### src/rtl/pipelined_control_unit_if.sv
// Handshake and control-bundle bundle between the decode stage and the
// ID/EX register. The decode-side source drives through master; the
// control unit sits on slave.
interface pipelined_control_unit_if #(
  parameter int OPCODE_W   = 6,
  parameter int REG_ADDR_W = 3,
  parameter int ALUOP_W    = 4,
  parameter int CNT_W      = 16
);
  logic                  in_valid;
  logic                  in_ready;
  logic [OPCODE_W-1:0]   opcode;
  logic [REG_ADDR_W-1:0] src1;
  logic [REG_ADDR_W-1:0] src2;
  logic [REG_ADDR_W-1:0] dst;
  logic                  hold;
  logic                  flush;
  logic [ALUOP_W+1:0]    ex_signals;
  logic [3:0]            mem_signals;
  logic [2:0]            wb_signals;
  logic                  out_valid;
  logic [REG_ADDR_W-1:0] out_dst;
  logic                  illegal;
  logic [CNT_W-1:0]      bubble_cnt;

  modport master (
    output in_valid, opcode, src1, src2, dst, hold, flush,
    input  in_ready, ex_signals, mem_signals, wb_signals,
    input  out_valid, out_dst, illegal, bubble_cnt
  );

  modport slave (
    input  in_valid, opcode, src1, src2, dst, hold, flush,
    output in_ready, ex_signals, mem_signals, wb_signals,
    output out_valid, out_dst, illegal, bubble_cnt
  );
endinterface

### src/rtl/pipelined_control_unit.sv
// Registered decode control unit: decodes the opcode into EX/MEM/WB control
// bundles held in the ID/EX register, inserts a single bubble on a load-use
// hazard, honours downstream hold/flush, flags illegal opcodes and keeps a
// saturating count of hazard bubbles.
module pipelined_control_unit #(
  parameter int OPCODE_W       = 6,
  parameter int REG_ADDR_W     = 3,
  parameter int ALUOP_W        = 4,
  parameter int LOAD_USE_STALL = 1,
  parameter int CNT_W          = 16
) (
  input logic                     clk,
  input logic                     rst_n,
  pipelined_control_unit_if.slave bus
);

  localparam int EX_W = ALUOP_W + 2;

  localparam logic [OPCODE_W-1:0] OPC_LDD = OPCODE_W'(6'b000001);
  localparam logic [OPCODE_W-1:0] OPC_STD = OPCODE_W'(6'b000010);
  localparam logic [OPCODE_W-1:0] OPC_ADD = OPCODE_W'(6'b000011);
  localparam logic [OPCODE_W-1:0] OPC_NOT = OPCODE_W'(6'b000100);
  localparam logic [OPCODE_W-1:0] OPC_NOP = OPCODE_W'(6'b000101);

  localparam logic [ALUOP_W-1:0] ALU_NOT = ALUOP_W'(4'b0001);
  localparam logic [ALUOP_W-1:0] ALU_ADD = ALUOP_W'(4'b0010);

  // NOP bundle doubles as the bubble value
  localparam logic [EX_W-1:0] EX_NOP  = '0;
  localparam logic [3:0]      MEM_NOP = 4'b0000;
  localparam logic [2:0]      WB_NOP  = 3'b011;

  localparam logic STALL_EN = (LOAD_USE_STALL != 0);

  typedef enum logic [2:0] {
    K_NOP,
    K_NOT,
    K_ADD,
    K_LDD,
    K_STD,
    K_ILL
  } op_kind_e;

  op_kind_e              kind;
  logic [EX_W-1:0]       dec_ex;
  logic [3:0]            dec_mem;
  logic [2:0]            dec_wb;
  logic                  dec_illegal;
  logic                  rd_src1;
  logic                  rd_src2;
  logic                  src_match;
  logic                  hz;

  logic [EX_W-1:0]       ex_q, ex_d;
  logic [3:0]            mem_q, mem_d;
  logic [2:0]            wb_q, wb_d;
  logic                  out_valid_q, out_valid_d;
  logic [REG_ADDR_W-1:0] out_dst_q, out_dst_d;
  logic                  illegal_q, illegal_d;
  logic [CNT_W-1:0]      cnt_q, cnt_d;

  // classify the incoming opcode; anything outside the table is illegal
  always_comb begin
    case (bus.opcode)
      OPC_NOP: kind = K_NOP;
      OPC_NOT: kind = K_NOT;
      OPC_ADD: kind = K_ADD;
      OPC_LDD: kind = K_LDD;
      OPC_STD: kind = K_STD;
      default: kind = K_ILL;
    endcase
  end

  // control bundles and source-register usage per instruction kind
  always_comb begin
    dec_ex      = EX_NOP;
    dec_mem     = MEM_NOP;
    dec_wb      = WB_NOP;
    dec_illegal = 1'b0;
    rd_src1     = 1'b0;
    rd_src2     = 1'b0;
    case (kind)
      K_NOT: begin
        dec_ex  = {ALU_NOT, 1'b1, 1'b0};
        dec_wb  = 3'b101;
        rd_src1 = 1'b1;
      end
      K_ADD: begin
        dec_ex  = {ALU_ADD, 1'b1, 1'b0};
        dec_wb  = 3'b101;
        rd_src1 = 1'b1;
        rd_src2 = 1'b1;
      end
      K_LDD: begin
        dec_mem = 4'b1000;
        dec_wb  = 3'b100;
        rd_src1 = 1'b1;
      end
      K_STD: begin
        dec_mem = 4'b0110;
        dec_wb  = 3'b011;
        rd_src1 = 1'b1;
        rd_src2 = 1'b1;
      end
      K_ILL: dec_illegal = 1'b1;
      default: ;
    endcase
  end

  // load-use hazard: ID/EX holds a valid load whose destination is read now
  always_comb begin
    src_match = (rd_src1 && (bus.src1 == out_dst_q)) ||
                (rd_src2 && (bus.src2 == out_dst_q));
    hz        = STALL_EN && bus.in_valid && out_valid_q && mem_q[3] && src_match;
  end

  // flush does not back-pressure: the squashed input is simply consumed
  assign bus.in_ready = !bus.hold && !hz;

  // ID/EX next state: flush > hold > hazard bubble > accept > idle bubble
  always_comb begin
    ex_d        = ex_q;
    mem_d       = mem_q;
    wb_d        = wb_q;
    out_valid_d = out_valid_q;
    out_dst_d   = out_dst_q;
    illegal_d   = illegal_q;
    cnt_d       = cnt_q;
    if (bus.flush) begin
      ex_d        = EX_NOP;
      mem_d       = MEM_NOP;
      wb_d        = WB_NOP;
      out_valid_d = 1'b0;
      out_dst_d   = '0;
      illegal_d   = 1'b0;
    end else if (bus.hold) begin
      // everything frozen, including the counter
    end else if (hz) begin
      ex_d        = EX_NOP;
      mem_d       = MEM_NOP;
      wb_d        = WB_NOP;
      out_valid_d = 1'b0;
      out_dst_d   = '0;
      illegal_d   = 1'b0;
      if (cnt_q != '1) begin
        cnt_d = cnt_q + CNT_W'(1);
      end
    end else if (bus.in_valid) begin
      ex_d        = dec_ex;
      mem_d       = dec_mem;
      wb_d        = dec_wb;
      out_valid_d = 1'b1;
      out_dst_d   = bus.dst;
      illegal_d   = dec_illegal;
    end else begin
      ex_d        = EX_NOP;
      mem_d       = MEM_NOP;
      wb_d        = WB_NOP;
      out_valid_d = 1'b0;
      out_dst_d   = '0;
      illegal_d   = 1'b0;
    end
  end

  // ID/EX register and bubble counter; reset loads the bubble value
  always_ff @(posedge clk or negedge rst_n) begin
    if (!rst_n) begin
      ex_q        <= EX_NOP;
      mem_q       <= MEM_NOP;
      wb_q        <= WB_NOP;
      out_valid_q <= 1'b0;
      out_dst_q   <= '0;
      illegal_q   <= 1'b0;
      cnt_q       <= '0;
    end else begin
      ex_q        <= ex_d;
      mem_q       <= mem_d;
      wb_q        <= wb_d;
      out_valid_q <= out_valid_d;
      out_dst_q   <= out_dst_d;
      illegal_q   <= illegal_d;
      cnt_q       <= cnt_d;
    end
  end

  assign bus.ex_signals  = ex_q;
  assign bus.mem_signals = mem_q;
  assign bus.wb_signals  = wb_q;
  assign bus.out_valid   = out_valid_q;
  assign bus.out_dst     = out_dst_q;
  assign bus.illegal     = illegal_q;
  assign bus.bubble_cnt  = cnt_q;

endmodule
### src/flat_wrapper.sv
// flat-port wrapper written by rule: the top's interface ports become plain ports
module pipelined_control_unit_flat 
#(
  parameter int OPCODE_W       = 6,
  parameter int REG_ADDR_W     = 3,
  parameter int ALUOP_W        = 4,
  parameter int LOAD_USE_STALL = 1,
  parameter int CNT_W          = 16
)
  (clk, rst_n, bus_in_valid, bus_opcode, bus_src1, bus_src2, bus_dst, bus_hold, bus_flush, bus_in_ready, bus_ex_signals, bus_mem_signals, bus_wb_signals, bus_out_valid, bus_out_dst, bus_illegal, bus_bubble_cnt);
  pipelined_control_unit_if #(.OPCODE_W(OPCODE_W), .REG_ADDR_W(REG_ADDR_W), .ALUOP_W(ALUOP_W), .CNT_W(CNT_W)) bus_i ();
  input logic clk;
  input logic rst_n;
  input wire logic [$bits(bus_i.in_valid)-1:0] bus_in_valid;
  input wire logic [$bits(bus_i.opcode)-1:0] bus_opcode;
  input wire logic [$bits(bus_i.src1)-1:0] bus_src1;
  input wire logic [$bits(bus_i.src2)-1:0] bus_src2;
  input wire logic [$bits(bus_i.dst)-1:0] bus_dst;
  input wire logic [$bits(bus_i.hold)-1:0] bus_hold;
  input wire logic [$bits(bus_i.flush)-1:0] bus_flush;
  output wire logic [$bits(bus_i.in_ready)-1:0] bus_in_ready;
  output wire logic [$bits(bus_i.ex_signals)-1:0] bus_ex_signals;
  output wire logic [$bits(bus_i.mem_signals)-1:0] bus_mem_signals;
  output wire logic [$bits(bus_i.wb_signals)-1:0] bus_wb_signals;
  output wire logic [$bits(bus_i.out_valid)-1:0] bus_out_valid;
  output wire logic [$bits(bus_i.out_dst)-1:0] bus_out_dst;
  output wire logic [$bits(bus_i.illegal)-1:0] bus_illegal;
  output wire logic [$bits(bus_i.bubble_cnt)-1:0] bus_bubble_cnt;
  assign bus_i.in_valid = bus_in_valid;
  assign bus_i.opcode = bus_opcode;
  assign bus_i.src1 = bus_src1;
  assign bus_i.src2 = bus_src2;
  assign bus_i.dst = bus_dst;
  assign bus_i.hold = bus_hold;
  assign bus_i.flush = bus_flush;
  assign bus_in_ready = bus_i.in_ready;
  assign bus_ex_signals = bus_i.ex_signals;
  assign bus_mem_signals = bus_i.mem_signals;
  assign bus_wb_signals = bus_i.wb_signals;
  assign bus_out_valid = bus_i.out_valid;
  assign bus_out_dst = bus_i.out_dst;
  assign bus_illegal = bus_i.illegal;
  assign bus_bubble_cnt = bus_i.bubble_cnt;
  pipelined_control_unit #(.OPCODE_W(OPCODE_W), .REG_ADDR_W(REG_ADDR_W), .ALUOP_W(ALUOP_W), .LOAD_USE_STALL(LOAD_USE_STALL), .CNT_W(CNT_W)) u_core (.clk(clk), .rst_n(rst_n), .bus(bus_i));
endmodule
### config.mk
export PLATFORM = ihp-sg13g2
export DESIGN_NAME = pipelined_control_unit_flat
export DESIGN_NICKNAME = d
export VERILOG_FILES = /design/src/rtl/pipelined_control_unit_if.sv /design/src/rtl/pipelined_control_unit.sv /design/src/flat_wrapper.sv
export SDC_FILE = /design/constraint.sdc
export NUM_CORES = 1
export LEC_CHECK = 0
export ABC_CLOCK_PERIOD_IN_PS = 3200
export CORE_MARGIN = 20
export CORE_UTILIZATION = 65
export DETAILED_ROUTE_END_ITERATION = 12
export DONT_BUFFER_PORTS = 1
export GPL_TIMING_DRIVEN = 0
export MAX_ROUTING_LAYER = Metal4
export PLACE_DENSITY = 0.93
export SLEW_MARGIN = 20
export SYNTH_ARGS = -nofsm -noshare
export SYNTH_HDL_FRONTEND = slang
export SYNTH_SLANG_ARGS = --single-unit
### constraint.sdc
create_clock -name clk -period 3.2 [get_ports clk]
set_input_delay 0.32 -clock clk [delete_from_list [all_inputs] [get_ports clk]]
set_output_delay 0.32 -clock clk [all_outputs]
set_load 0.02 [all_outputs]
======== Yosys cells after proc, flatten, opt, wreduce, memory -nomap -nowiden ========
Cells that the tools add are included.
operators by class
  $add $sub $neg .......................... 1
  multipliers ............................. 0
  divide/modulo/power cells ............... 0
  magnitude comparators ................... 0
  equality and inequality tests ........... 14
  shift-type cells ........................ 0
  muxes and demuxes ....................... 31
  bitwise logic cells ..................... 2
  reductions and logical operators ........ 13
operator list
  kind                                                                     number
  3-bit 2-to-1 mux                                                         8
  4-bit 2-to-1 mux                                                         5
  6-bit 2-to-1 mux                                                         3
  16-bit by 1-bit adder with 16-bit output, second input constant          1
  16-bit inequality test, second input constant                            1
  4-bit one-hot mux with 2 select lines                                    2
  3-bit one-hot mux with 5 select lines                                    1
  6-bit by 2-bit equality test with 1-bit output, second input constant    2
  6-bit by 3-bit equality test with 1-bit output, second input constant    2
  1-bit 2-to-1 mux                                                         11
  3-bit by 2-bit equality test with 1-bit output, second input constant    2
  3-bit equality test                                                      2
  3-bit equality test, second input constant                               2
  6-bit by 1-bit equality test with 1-bit output, second input constant    1
  1-bit logical AND                                                        6
  3-bit one-hot mux with 2 select lines                                    1
  4-bit AND reduction                                                      1
  2-bit OR reduction                                                       2
  4-bit OR reduction                                                       1
  3-bit by 1-bit equality test with 1-bit output, second input constant    1
  1-bit zero test                                                          2
  2-bit by 1-bit inequality test with 1-bit output, second input constant  1
  1-bit NOT                                                                2
  1-bit logical OR                                                         1
word-level totals
  bits in registers ....................... 34
  latch bits .............................. 0
  RAM bits ................................ 0
  memory bits (read-only) ................. 0
  input port bits ......................... 20
  output and inout port bits .............. 35
  word-level logic and storage cells ...... 68
  memories ................................ 0

======== Logic depth before layout (Yosys ltp) ========
Gate-level depths: netlist of run 1.
  depth in word-level cells ............... 11
  depth in mapped cells ................... 7
  gate-level depth less buffers ........... 5

======== Worst setup path after synthesis of run 1 ========
Ideal clock, no wire load.
  path type ............................... in2reg
  start point ............................. input port bus_opcode[4]
  end point ............................... register u_core.cnt_q[14] (netlist: u_core.bus.bubble_cnt[14])
  setup time .............................. 0.122 ns
  data arrival time ....................... 1.194 ns
  data required time ...................... 3.078 ns
  path slack .............................. 1.883 ns
  stages on the path ...................... 6
  path buffers ............................ 1
  path through ............................ nor3_2 -> and4_1 -> buf_8 -> nand2_2 -> nor4_1 -> mux2_1
between the ends
  word-level cells in the longest chain between the ends .. 9
  elaborated cells between the ends (all ways) .. 19
  those cells by class .................... eq/ne: 9; mux: 3; reduce/logical: 7
ends and longest elaborated chain
  what                                                                          RTL line                                                      RTL
  start: declaration                                                            flat_wrapper.sv:15                                            input wire logic [$bits(bus_i.opcode)-1:0] bus_opcode;
  6-bit by 2-bit equality test with 1-bit output, or another cell as far along  pipelined_control_unit.sv:64                                  case (bus.opcode)
  3-bit one-hot mux with 5 select lines *                                       pipelined_control_unit.sv:64
  3-bit by 1-bit equality test with 1-bit output, or another cell as far along  pipelined_control_unit.sv:82                                  case (kind)
  4-bit OR reduction (no line) or 2-bit OR reduction (tied branches)            --
  1-bit 2-to-1 mux                                                              pipelined_control_unit.sv:82
  1-bit logical AND (on tied branches)                                          pipelined_control_unit.sv:112, pipelined_control_unit.sv:113
  1-bit logical OR *                                                            pipelined_control_unit.sv:112                                 src_match = (rd_src1 && (bus.src1 == out_dst_q)) ||
  1-bit logical AND *                                                           pipelined_control_unit.sv:114                                 hz = STALL_EN && bus.in_valid && out_valid_q && mem_q[3] && src_match;
  4-bit AND reduction (no line) *                                               --
  end signal: assignment                                                        pipelined_control_unit.sv:182                                 cnt_q <= cnt_d;
  end: declaration                                                              pipelined_control_unit.sv:60                                  logic [CNT_W-1:0] cnt_q, cnt_d;
Mark *: on every way between the ends. The rest lies on a longest branch, timed or not.
A chain may end at the register's enable or synchronous reset.

======== Worst setup path after layout of run 1 ========
  start point ............................. register u_core.out_dst_q[2] (netlist: u_core.bus.out_dst[2])
  end point ............................... output port bus_in_ready
between the ends
  word-level cells in the longest chain between the ends .. 6
  elaborated cells between the ends (all ways) .. 8
  those cells by class .................... eq/ne: 2; reduce/logical: 6
ends and longest elaborated chain
  what                                    RTL line                                                      RTL
  start: declaration                      pipelined_control_unit.sv:58                                  logic [REG_ADDR_W-1:0] out_dst_q, out_dst_d;
  start signal: assignment                pipelined_control_unit.sv:180                                 out_dst_q <= out_dst_d;
  3-bit equality test (on tied branches)  pipelined_control_unit.sv:112, pipelined_control_unit.sv:113
  1-bit logical AND (on tied branches)    pipelined_control_unit.sv:112, pipelined_control_unit.sv:113
  1-bit logical OR *                      pipelined_control_unit.sv:112
  1-bit logical AND *                     pipelined_control_unit.sv:114
  1-bit zero test *                       pipelined_control_unit.sv:118                                 assign bus.in_ready = !bus.hold && !hz;
  1-bit logical AND *                     pipelined_control_unit.sv:118
  end: declaration                        flat_wrapper.sv:21                                            output wire logic [$bits(bus_i.in_ready)-1:0] bus_in_ready;
Marks and branches as above.

==> run metrics, run 1 <==
# DRC 0; first-pass GRT wire length roughly 8.7 mm; Power Dens Cells 213 nW/µm²; IO Pins between 50 and 60; max-cap check violation count 0; Worst EP arrival 1590 ps; Clock Skew 10.0 ps; Vias/cell between 7 and 8; RSZ-0062 raised after global routing no; die area 11,500 µm²; pin count of the biggest net entering global routing 30; crit-path max FO 8; Mapped Cells 170; routed via count 1,343; Detail Route Antenna Nets 0; max-fanout violation count 0; GR Util All Layers between 10% and 20%; fillcell total 171; register-to-register setup slack 1500 ps; outcome completed; TritonCTS clock tree done; Metal3 WL 2.12 mm; worst-case clock buffer depth 2; Synth-to-Final Area Change 5.08%; CP cell instances xor2_1 > nor3_2 > a21oi_2 > buf_4 > buf_1 > nor2_1 > nor2_1; H-tree depth 3; post-CTS sizing 0; endpoints failing setup 0; worst setup path class flip-flop to output pin; Final Hold Fails 0; CP dominant cell by count nor2_1; peak supply drop 0.00205 V; Lkg Pwr about 95 nW; CTS Buf Count 9; Yosys reg bits 29; Initial Util 68.3%; Synth Cell Area 2930 µm²; Critical Path RT approximately 2900 ps; number of diodes 0; final wirelength around 5.6 mm; endpoint class of the critical path output pin; initial DRC count 149; clock sinks 29; top cell type's share of synthesized area 48.5%; chip width 107 µm; CP max-delay cell dfrbpq_1; worst-margin pin slew approximately 320 ps; wire per inst 29.9 µm; Metal2 Wirelength 3.12 mm; register area share after synthesis 48.5%; CP max stage delay between 200 and 300 ps; Synth Flop Type dfrbpq_1; top post-synthesis cells by area dfrbpq_1 49%, xor2_1 8.9%, nand2_1 6.9%; Layout Nets 208; Max Slew Vio Count 0; synthesized area per cell roughly 17 µm²; DRT Pass-1 Iters 4; Final WS setup between 1000 and 1500 ps; post-place setup slack 1550 ps; Worst Hold Class input port to flip-flop; postcts setup bufs 0; Final Util 71.7%; critical path startpoint category flip-flop; post-synth cell types 30; Clock Root Buffer buf_2; CTS clk-pin slew, worst paths 50 ps; initial antenna violation count 0; post-layout power 0.000657 W; tapcells inserted 0; worst skew pair latency 230 ps; RD Place Congestion 0.702; DP HPWL roughly 4.5 mm; final worst path period need 1910 ps; gr ovfl total 0; accumulated negative setup slack 0 ps; Port Buffers 0; Rows 17; maximum clock rate roughly 520 MHz; slew margin rel. between 80% and 90%; commonest non-fill, non-tap cells in the layout 29 x dfrbpq_1, 28 x nand2_1, 18 x xor2_1; largest area contributor in the netlist dfrbpq_1; most common cell after layout, fill and taps aside dfrbpq_1; number of global-route vias before repair 1,269; WL Metal4 410 µm; final period utilization 59.6%; synth warn 1; share of layout cells above drive strength 1 between 10% and 20%; CTS Hold Bufs 0; core area 4290 µm²; height of the chip 107 µm
## layer usage
metal	GRT usage (%)	share of wire, %	vias to the layer above
Metal2	20.6	55	606
Metal3	9.63	38	86
Metal1	-	-	651
Metal5	-	0	-
Metal4	0.175	7.3	0
## sequential cells by signal, indices dropped and copies added (netlist names)
name,cells
u_core.bus.ex_signals,3
u_core.bus.out_dst,3
u_core.bus.bubble_cnt,16
u_core.bus.wb_signals,3
u_core.bus.mem_signals,2
u_core.bus.illegal,1
u_core.bus.out_valid,1
## logic make-up after synthesis
kind of cell	Yosys count	synth area share (%)
AND/OR/NAND/NOR	84	28.5
XOR/XNOR	19	9.42
AO/OA/AOI/OAI	17	5.89
other	1	0.248
buffers and inverters	18	6.20
multiplexers	2	1.24
flip-flops	29	48.5
## stage by stage
| step | std cells | instance area, µm² | hold slack, ps |
|---|---|---|---|
| after floorplan | 173 | 2950 | 266 |
| after global placement | 173 | 2950 | 279 |
| final | 189 | 3080 | 166 |
| after CTS | 189 | 3080 | 158 |
| after global routing | 189 | 3080 | 147 |
| after detailed placement | 177 | 2980 | 287 |
## final timing paths
kind | from | to | cells past startpoint
min | bus_opcode[0] | u_core.bus.mem_signals[2]$_DFFE_PN0P_ | 1
max in group asynchronous | rst_n | u_core.bus.bubble_cnt[5]$_DFFE_PN0P_ | 0
min reg2reg | u_core.bus.wb_signals[0]$_DFFE_PN1P_ | u_core.bus.wb_signals[0]$_DFFE_PN1P_ | 2
min in group asynchronous | rst_n | u_core.bus.mem_signals[3]$_DFFE_PN0P_ | 0
max | u_core.bus.out_dst[2]$_DFFE_PN0P_ | bus_in_ready | 7
max reg2reg | u_core.bus.bubble_cnt[1]$_DFFE_PN0P_ | u_core.bus.bubble_cnt[12]$_DFFE_PN0P_ | 8
## power breakdown
group	switching [W]	internal [W]	total [W]
clock	0.0000825	0.0000578	0.000140
sequential	0.00000389	0.000490	0.000494
combinational	0.0000143	0.00000803	0.0000223
total	0.000101	0.000556	0.000657
## synthesized netlist by cell type (3+ instances only)
cell,number
nor2_1,3
nand2_1,28
dfrbpq_1,29
and3_1,3
xor2_1,18
o21ai_1,8
nor2b_1,3
inv_1,7
nand3_1,8
nand4_1,9
and2_1,3
buf_1,6
nor4_1,14
nor3_2,3
a21oi_1,5
buf_8,3
and4_1,3
## worst max-delay path, delay by kind of cell (launching register included)
family	cells	cell delay, ps
AND/OR/NAND/NOR	3	370
buffers and inverters	2	330
flip-flops	1	290
XOR/XNOR	1	190
AO/OA/AOI/OAI	1	180
## layout make-up
class | instances | area [µm²] | share of cell area (%)
Buffer | 11 | 143 | 4.66
Clock buffer | 9 | 81.6 | 2.65
Clock inverter | 3 | 16.3 | 0.531
Inverter | 7 | 38.1 | 1.24
Multi-Input combinational cell | 122 | 1320 | 42.8
Sequential cell | 29 | 1420 | 46.2
Tie cell | 4 | 29.0 | 0.944
Timing Repair Buffer | 4 | 29.0 | 0.944
Note: power is estimated with default switching activity, not from simulation.
==> inputs of run 2 (changes only) <==
ABC_CLOCK_PERIOD_IN_PS = 1740   (was 3200)
CORE_UTILIZATION = 56   (was 65)
PLACE_DENSITY = 0.85   (was 0.93)
clock period = 1.74 ns   (was 3.2 ns; I/O delays follow)
==> run 2 against run 1 <==
  * Register-to-register slack worse by 1400 ps
  * Worst hold slack worse by 120 ps
  * First-iteration DRC count increased by 9.4%
  * Utilization down 7.4 points
  * Critical endpoint is now u_core.bus.bubble_cnt[9]$_DFFE_PN0P_
  * Setup slack lost 1200 ps
  * Via count is 1.2% lower
  * Sequential share of layout area fell by 1.1 points
  * Sequential power up 85%
  * Largest power group unchanged
==> run metrics, run 2 (synthesized netlist as in run 1, its figures left out) <==
CTS Buf Count 9 (unchanged); routed via count 1,327 (was 1,343); Clock power frac 26.9% (was 21.4%); GR Util All Layers 9.58% (was 10.1%); Metal2 Wirelength 3.07 mm (was 3.12 mm); max-fanout violation count 0 (unchanged); crit-path max FO 8 (unchanged); Comb pwr share 3.2% (was 3.4%); cell-internal power 0.00111 W (was 0.000556 W); Initial Util 59.7% (was 68.3%); final wirelength 5.87 mm (was 5.65 mm); Sw Share 14.6% (was 15.3%); final worst path period need 1620 ps; DRT Pass-1 Iters 4 (unchanged); max reg flops 16 (unchanged); Synth-to-Final Area Change 7.63% (was 5.08%); endpoint class of the critical path flip-flop (was output pin); chip width 112 µm (was 107 µm); worst r2r src u_core.bus.bubble_cnt[0]$_DFFE_PN0P_ (was u_core.bus.bubble_cnt[1]$_DFFE_PN0P_); Final Hold Fails 0 (unchanged); Final Util 64.3% (was 71.7%); buffers and inverters on the worst path 3 (was 2); maximum clock rate 618 MHz; TritonCTS clock tree done (unchanged); worst-margin pin slew 257 ps (was 318 ps); CP Launch Point u_core.bus.bubble_cnt[0]$_DFFE_PN0P_ (was u_core.bus.out_dst[2]$_DFFE_PN0P_); Clock Root Buffer buf_4 (was buf_2); WL Metal4 215 µm (was 410 µm); peak supply drop 0.00374 V (was 0.00205 V); RD Place Congestion 0.703 (was 0.702); worst setup path class flip-flop to flip-flop (was flip-flop to output pin); initial antenna violation count 0 (unchanged); CP cell instances and3_1 > buf_4 > nand3_1 > nor4_2 > buf_8 > buf_1 > nor4_1 > xor2_1 (was xor2_1 > nor3_2 > a21oi_2 > buf_4 > buf_1 > nor2_1 > nor2_1); design area 3150 µm² (was 3080 µm²); CP delay by family, top simple AND/OR/NAND/NOR gates (unchanged); Max Slew Vio Count 0 (unchanged); core area 4900 µm² (was 4290 µm²); worst hold margin 48.4 ps (was 166 ps); Critical Path RT 1820 ps (was 2880 ps); CTS Hold Bufs 0 (unchanged); first-pass GRT wire length 9.13 mm (was 8.70 mm); number of global-route vias before repair 1,302 (was 1,269); commonest non-fill, non-tap cells in the layout 29 x dfrbpq_1, 28 x nand2_1, 18 x xor2_1 (unchanged); tapcells inserted 0 (unchanged); die area 12,600 µm² (was 11,500 µm²); wire per inst 30.6 µm (was 29.9 µm); Worst EP arrival 1700 ps (was 1590 ps); number of diodes 0 (unchanged); clock sinks 29 (unchanged); RSZ-0062 raised after global routing no (unchanged); share of layout cells above drive strength 1 12.0% (was 11.6%); slew margin rel. 89.7% (was 87.3%); Reg power frac 69.9% (was 75.2%); Lkg Pwr 124 nW (was 95.5 nW); Rows 18 (was 17); Clock Skew 5.96 ps (was 10.0 ps); Vias/cell 6.91 (was 7.11); worst-case clock buffer depth 2 (unchanged); Port Buffers 0 (unchanged); endpoints failing setup 0 (unchanged); accumulated negative setup slack 0 ps (unchanged); max-cap check violation count 0 (unchanged); Detail Route Antenna Nets 0 (unchanged); hold path startpoint bus_opcode[0] (unchanged); Worst Hold Class input port to flip-flop (unchanged); outcome completed (unchanged); Layout Nets 211 (was 208); Switch Pwr 0.000190 W (was 0.000101 W); critical path startpoint category flip-flop (unchanged); Metal3 WL 2.59 mm (was 2.12 mm); dpl cell area 2980 µm² (unchanged); gr ovfl total 0 (unchanged); H-tree depth 3 (unchanged); pin count of the biggest net entering global routing 30 (unchanged); CP max-delay cell dfrbpq_1 (unchanged); height of the chip 112 µm (was 107 µm); final period utilization ~93%; worst skew pair latency 220 ps (was 230 ps); Power Dens Cells 414 nW/µm² (was 213 nW/µm²); CP max stage delay 280 ps (was 290 ps); most common cell after layout, fill and taps aside dfrbpq_1 (unchanged); initial DRC count 163 (was 149); DP HPWL 4.58 mm (was 4.47 mm); # DRC 0 (unchanged); CTS clk-pin slew, worst paths 40 ps (was 50 ps); IO Pins 55 (unchanged)
run 2: cell count changes in the layout (fill, tap and decap cells not counted):
cell / previous run / this run
nor2_2: 0 / 1
buf_1: 10 / 13
nor2_1: 3 / 2
buf_2: 9 / 0
buf_4: 2 / 11
run 2: final timing paths:
path	to	depth (start not counted)	slack (ps)
max	u_core.bus.bubble_cnt[9]$_DFFE_PN0P_	8	120
min	u_core.bus.mem_signals[2]$_DFFE_PN0P_	1	50
max reg2reg	u_core.bus.bubble_cnt[9]$_DFFE_PN0P_	8	120
min reg2reg	u_core.bus.wb_signals[0]$_DFFE_PN1P_	2	300
max in group asynchronous	u_core.bus.bubble_cnt[7]$_DFFE_PN0P_	0	1650
min in group asynchronous	u_core.bus.bubble_cnt[1]$_DFFE_PN0P_	0	60
run 2: layout make-up:
class / count / area (µm²)
Timing Repair Buffer: 7 / 50.8
Clock buffer: 9 / 131
Clock inverter: 3 / 16.3
Multi-Input combinational cell: 122 / 1320
Fill cell: 242 / 1750
Sequential cell: 29 / 1420
Inverter: 7 / 38.1
Buffer: 11 / 143
Tie cell: 4 / 29.0
run 2: power groups by stage:
| stage | logic (W) | registers, W | clock network [W] |
|---|---|---|---|
| finish | 0.0000415 | 0.000912 | 0.000351 |
| global placement | 0.0000374 | 0.000921 | 0 |
| global route | 0.0000468 | 0.000912 | 0.000387 |
| CTS | 0.0000397 | 0.000912 | 0.000359 |
| floorplan | 0.0000326 | 0.000920 | 0 |
| detailed placement | 0.0000396 | 0.000921 | 0 |
run 2: per-stage QoR:
step                      instances  total power, W  setup WS [ps]
after floorplan                 173        0.000953            462
after global placement          173        0.000959            339
after detailed placement        177        0.000961            111
after CTS                       189         0.00131           30.8
after global routing            192         0.00135           30.5
final                           192         0.00130            123
run 2: layer usage:
metal / GRT usage, % / up-vias / share of wire (%)
Metal5: - / - / 0
Metal4: 0 / 0 / 3.7
Metal3: 10.4 / 46 / 44
Metal2: 18.1 / 618 / 52
Metal1: - / 663 / -
run 2: what timing repair did:
| item | in CTS | in global routing |
|---|---|---|
| setup buffers | 0 | 3 |
| resized for setup | 0 | 1 |
| setup endpoints to repair | 0 | 5 |
==> inputs of run 3 (changes only) <==
ABC_AREA = 1   (was unset)
CAP_MARGIN = 0   (was unset)
CORE_MARGIN = 30   (was 20)
==> run 3 against run 2 <==
  * The flow now finishes with violations (negative setup slack)
  * Sequential cell count is the same
  * Clock skew up 2.2 ps
  * Design area rose by 7.5%
  * Critical path depth up 7
  * Clock power increased by 11%
  * Synthesized cell count is 14% higher
  * Fmax is 8.5% lower
  * Worst hold slack improved by 3.1 ps
  * Setup slack lost 150 ps
  * Register-to-register slack lost 150 ps
  * First-iteration DRC count is 66% lower
  * Global-route usage fell by 2.7 points
  * Largest power group unchanged
==> run metrics, run 3 <==
outcome complete, but fails checks (was completed); failing checks negative setup slack; top-count cell post-synth dfrbpq_1 (unchanged); CP max-delay cell dfrbpq_2 (was dfrbpq_1); max reg flops 16 (unchanged); CP cell instances nand2_2 > nor3_2 > nand4_1 > buf_2 > nor3_2 > nand4_1 > buf_2 > nor3_2 > nand3_1 > buf_4 > nand2_2 > buf_8 > buf_16 > nand2_2 > nand2_2 (was and3_1 > buf_4 > nand3_1 > nor4_2 > buf_8 > buf_1 > nor4_1 > xor2_1); CTS Buf Count 9 (unchanged); post-synthesis mux area share 0% (was 1.24%); initial DRC count 56 (was 163); CP max stage delay 240 ps (was 280 ps); initial antenna violation count 0 (unchanged); Critical Path RT 1840 ps (was 1820 ps); chip width 132 µm (was 112 µm); DP HPWL 4.56 mm (was 4.58 mm); die area 17,500 µm² (was 12,600 µm²); cells on worst reg2reg path 15 (was 8); worst r2r src u_core.bus.bubble_cnt[0]$_DFFE_PN0P_ (unchanged); top cell type's share of synthesized area 48.4% (was 48.5%); Detail Route Antenna Nets 0 (unchanged); wire per inst 26.7 µm (was 30.6 µm); fillcell total 226 (was 242); simple logic cell fraction of the synthesized area 31.3% (was 28.5%); Placed Instances 200 (was 177); clock sinks 29 (unchanged); largest family of logic cells by synthesized area simple AND/OR/NAND/NOR gates (unchanged); Final WS setup -28.1 ps (was 123 ps); Layout Nets 251 (was 211); peak supply drop 0.00558 V (was 0.00374 V); share of layout cells above drive strength 1 20.8% (was 12.0%); RSZ-0062 raised after global routing yes (was no); Rows 19 (was 18); worst skew pair latency 220 ps (about the same); Vias/cell 5.61 (was 6.91); # DRC 0 (unchanged); most frequent cells after synthesis 29 x dfrbpq_1, 26 x inv_1, 24 x nand3_1 (was 29 x dfrbpq_1, 28 x nand2_1, 18 x xor2_1); most common cell after layout, fill and taps aside buf_1 (was dfrbpq_1); Initial Util 56.8% (was 59.7%); worst hold margin 51.5 ps (was 48.4 ps); Lkg Pwr 135 nW (was 124 nW); first-pass GRT wire length 9.22 mm (was 9.13 mm); final wirelength 6.31 mm (was 5.87 mm); largest area contributor in the netlist dfrbpq_1 (unchanged); Mapped Cells 193 (was 170); Clock Skew 8.19 ps (was 5.96 ps); max-cap check violation count 0 (unchanged); post-synth cell types 24 (was 30); Synth-to-Final Area Change 15.3% (was 7.63%); worst-margin pin slew 267 ps (was 257 ps); commonest non-fill, non-tap cells in the layout 30 x buf_1, 28 x inv_1, 25 x dfrbpq_1 (was 29 x dfrbpq_1, 28 x nand2_1, 18 x xor2_1); Worst EP arrival 1870 ps (was 1700 ps); pin count of the biggest net entering global routing 30 (unchanged); max-fanout violation count 0 (unchanged); CP dominant cell by count nand2_2; GR Util All Layers 6.93% (was 9.58%); number of diodes 0 (unchanged); Worst Hold Class input port to async pin (was input port to flip-flop); core area 5170 µm² (was 4900 µm²); H-tree depth 3 (unchanged); number of global-route vias before repair 1,278 (was 1,302); Max Slew Vio Count 0 (unchanged); critical path startpoint category flip-flop (unchanged); final worst path period need 1770 ps (was 1620 ps); gr ovfl total 0 (unchanged); synth warn 1 (unchanged); XOR/XNOR Fraction of Synth Area 6.92% (was 9.42%); Yosys reg bits 29 (unchanged); slew margin rel. 89.3% (was 89.7%); accumulated negative setup slack -196 ps (was 0 ps); IO Pins 55 (unchanged); post-synthesis compound-gate area fraction 5.06% (was 5.89%); Synth Flop Type dfrbpq_1 (unchanged); CP Launch Point u_core.bus.bubble_cnt[0]$_DFFE_PN0P_ (unchanged); Port Buffers 0 (unchanged); crit-path max FO 8 (unchanged); DRT Pass-1 Iters 4 (unchanged); endpoint class of the critical path flip-flop (unchanged); worst-case clock buffer depth 2 (unchanged); RD Place Congestion 0.694 (was 0.703); TritonCTS clock tree done (unchanged); register area share after synthesis 48.4% (was 48.5%); Layout Cells excl Fill 236 (was 192); synthesized area per cell 15.2 µm² (was 17.2 µm²); Final Hold Fails 0 (unchanged); endpoints failing setup 10 (was 0); Synth Cell Area 2940 µm² (was 2930 µm²); Power Dens Cells 397 nW/µm² (was 414 nW/µm²); worst setup path class flip-flop to flip-flop (unchanged); height of the chip 132 µm (was 112 µm); top post-synthesis cells by area dfrbpq_1 48%, nand2_2 8.2%, nand3_1 7.4% (was dfrbpq_1 49%, xor2_1 8.9%, nand2_1 6.9%); CTS clk-pin slew, worst paths 40 ps (about the same); Final Util 65.5% (was 64.3%); routed via count 1,325 (was 1,327); Clock Root Buffer buf_4 (unchanged); maximum clock rate 566 MHz (was 618 MHz); final period utilization 102% (was 93.0%); tapcells inserted 0 (unchanged)
==> run 3: logic make-up (layout without fill, tap and decap cells) <==
| kind of cell | after synthesis | after routing |
|---|---|---|
| AND/OR/NAND/NOR | 98 | 98 |
| buffers and inverters | 35 | 75 |
| flip-flops | 29 | 29 |
| AO/OA/AOI/OAI | 16 | 16 |
| XOR/XNOR | 14 | 14 |
| other | 1 | 4 |
==> run 3: through the flow <==
stage	power [W]	setup slack (ps)	cell area, µm²
floorplan	0.000955	-7.86	2960
global placement	0.000961	-242	2960
detailed placement	0.000963	-539	2990
CTS	0.00135	17.7	3290
global route	0.00138	-146	3390
finish	0.00134	-28.1	3390
==> run 3: worst max-delay path: cells and delay by family, from the launching register on <==
family | cells | cell delay [ps]
buffers and inverters | 5 | 500
AND/OR/NAND/NOR | 10 | 910
flip-flops | 1 | 240
==> run 3: cell type report <==
type | instances | area, µm² | area share [%]
sequential | 29 | 1430 | 42.2
clock buffer | 13 | 160 | 4.71
clock inverter | 3 | 16.3 | 0.482
timing repair buffer | 24 | 232 | 6.86
multi-input combinational | 128 | 1280 | 37.9
tie | 4 | 29.0 | 0.857
inverter | 26 | 143 | 4.23
buffer | 9 | 96.2 | 2.84
==> run 3: power by group <==
group          switching (W)  internal, W   total, W
clock network       0.000171     0.000220   0.000391
logic              0.0000207    0.0000125  0.0000332
registers         0.00000988     0.000910   0.000920
total               0.000202      0.00114    0.00134
==> run 3: what timing repair did <==
| action | 4_1_cts | 5_1_grt |
|---|---|---|
| setup endpoints to repair | 16 | 10 |
| setup buffers | 14 | 9 |
| pin swaps | 3 | 6 |
| hold buffers | 0 | 0 |
| hold endpoints to repair | 0 | 0 |
| gates resized for setup | 6 | 6 |
==> run 3: path summary, 6_finish.rpt <==
check	end	slack (ps)
max in group asynchronous	u_core.bus.bubble_cnt[4]$_DFFE_PN0P_	1650
min in group clk	u_core.bus.out_dst[0]$_DFFE_PN0P_	50
max reg2reg	u_core.bus.bubble_cnt[11]$_DFFE_PN0P_	-30
max	u_core.bus.bubble_cnt[11]$_DFFE_PN0P_	-30
min reg2reg	u_core.bus.wb_signals[1]$_DFFE_PN1P_	300
min	u_core.bus.ex_signals[3]$_DFFE_PN0P_	50
==> run 3: routing by layer <==
metal | track usage, % | share of wire, % | wire, µm
Metal2 | 11.9 | 49 | 3100
Metal3 | 8.47 | 48 | 3060
Metal4 | 0 | 2.3 | 146
Metal5 | - | 0 | 0
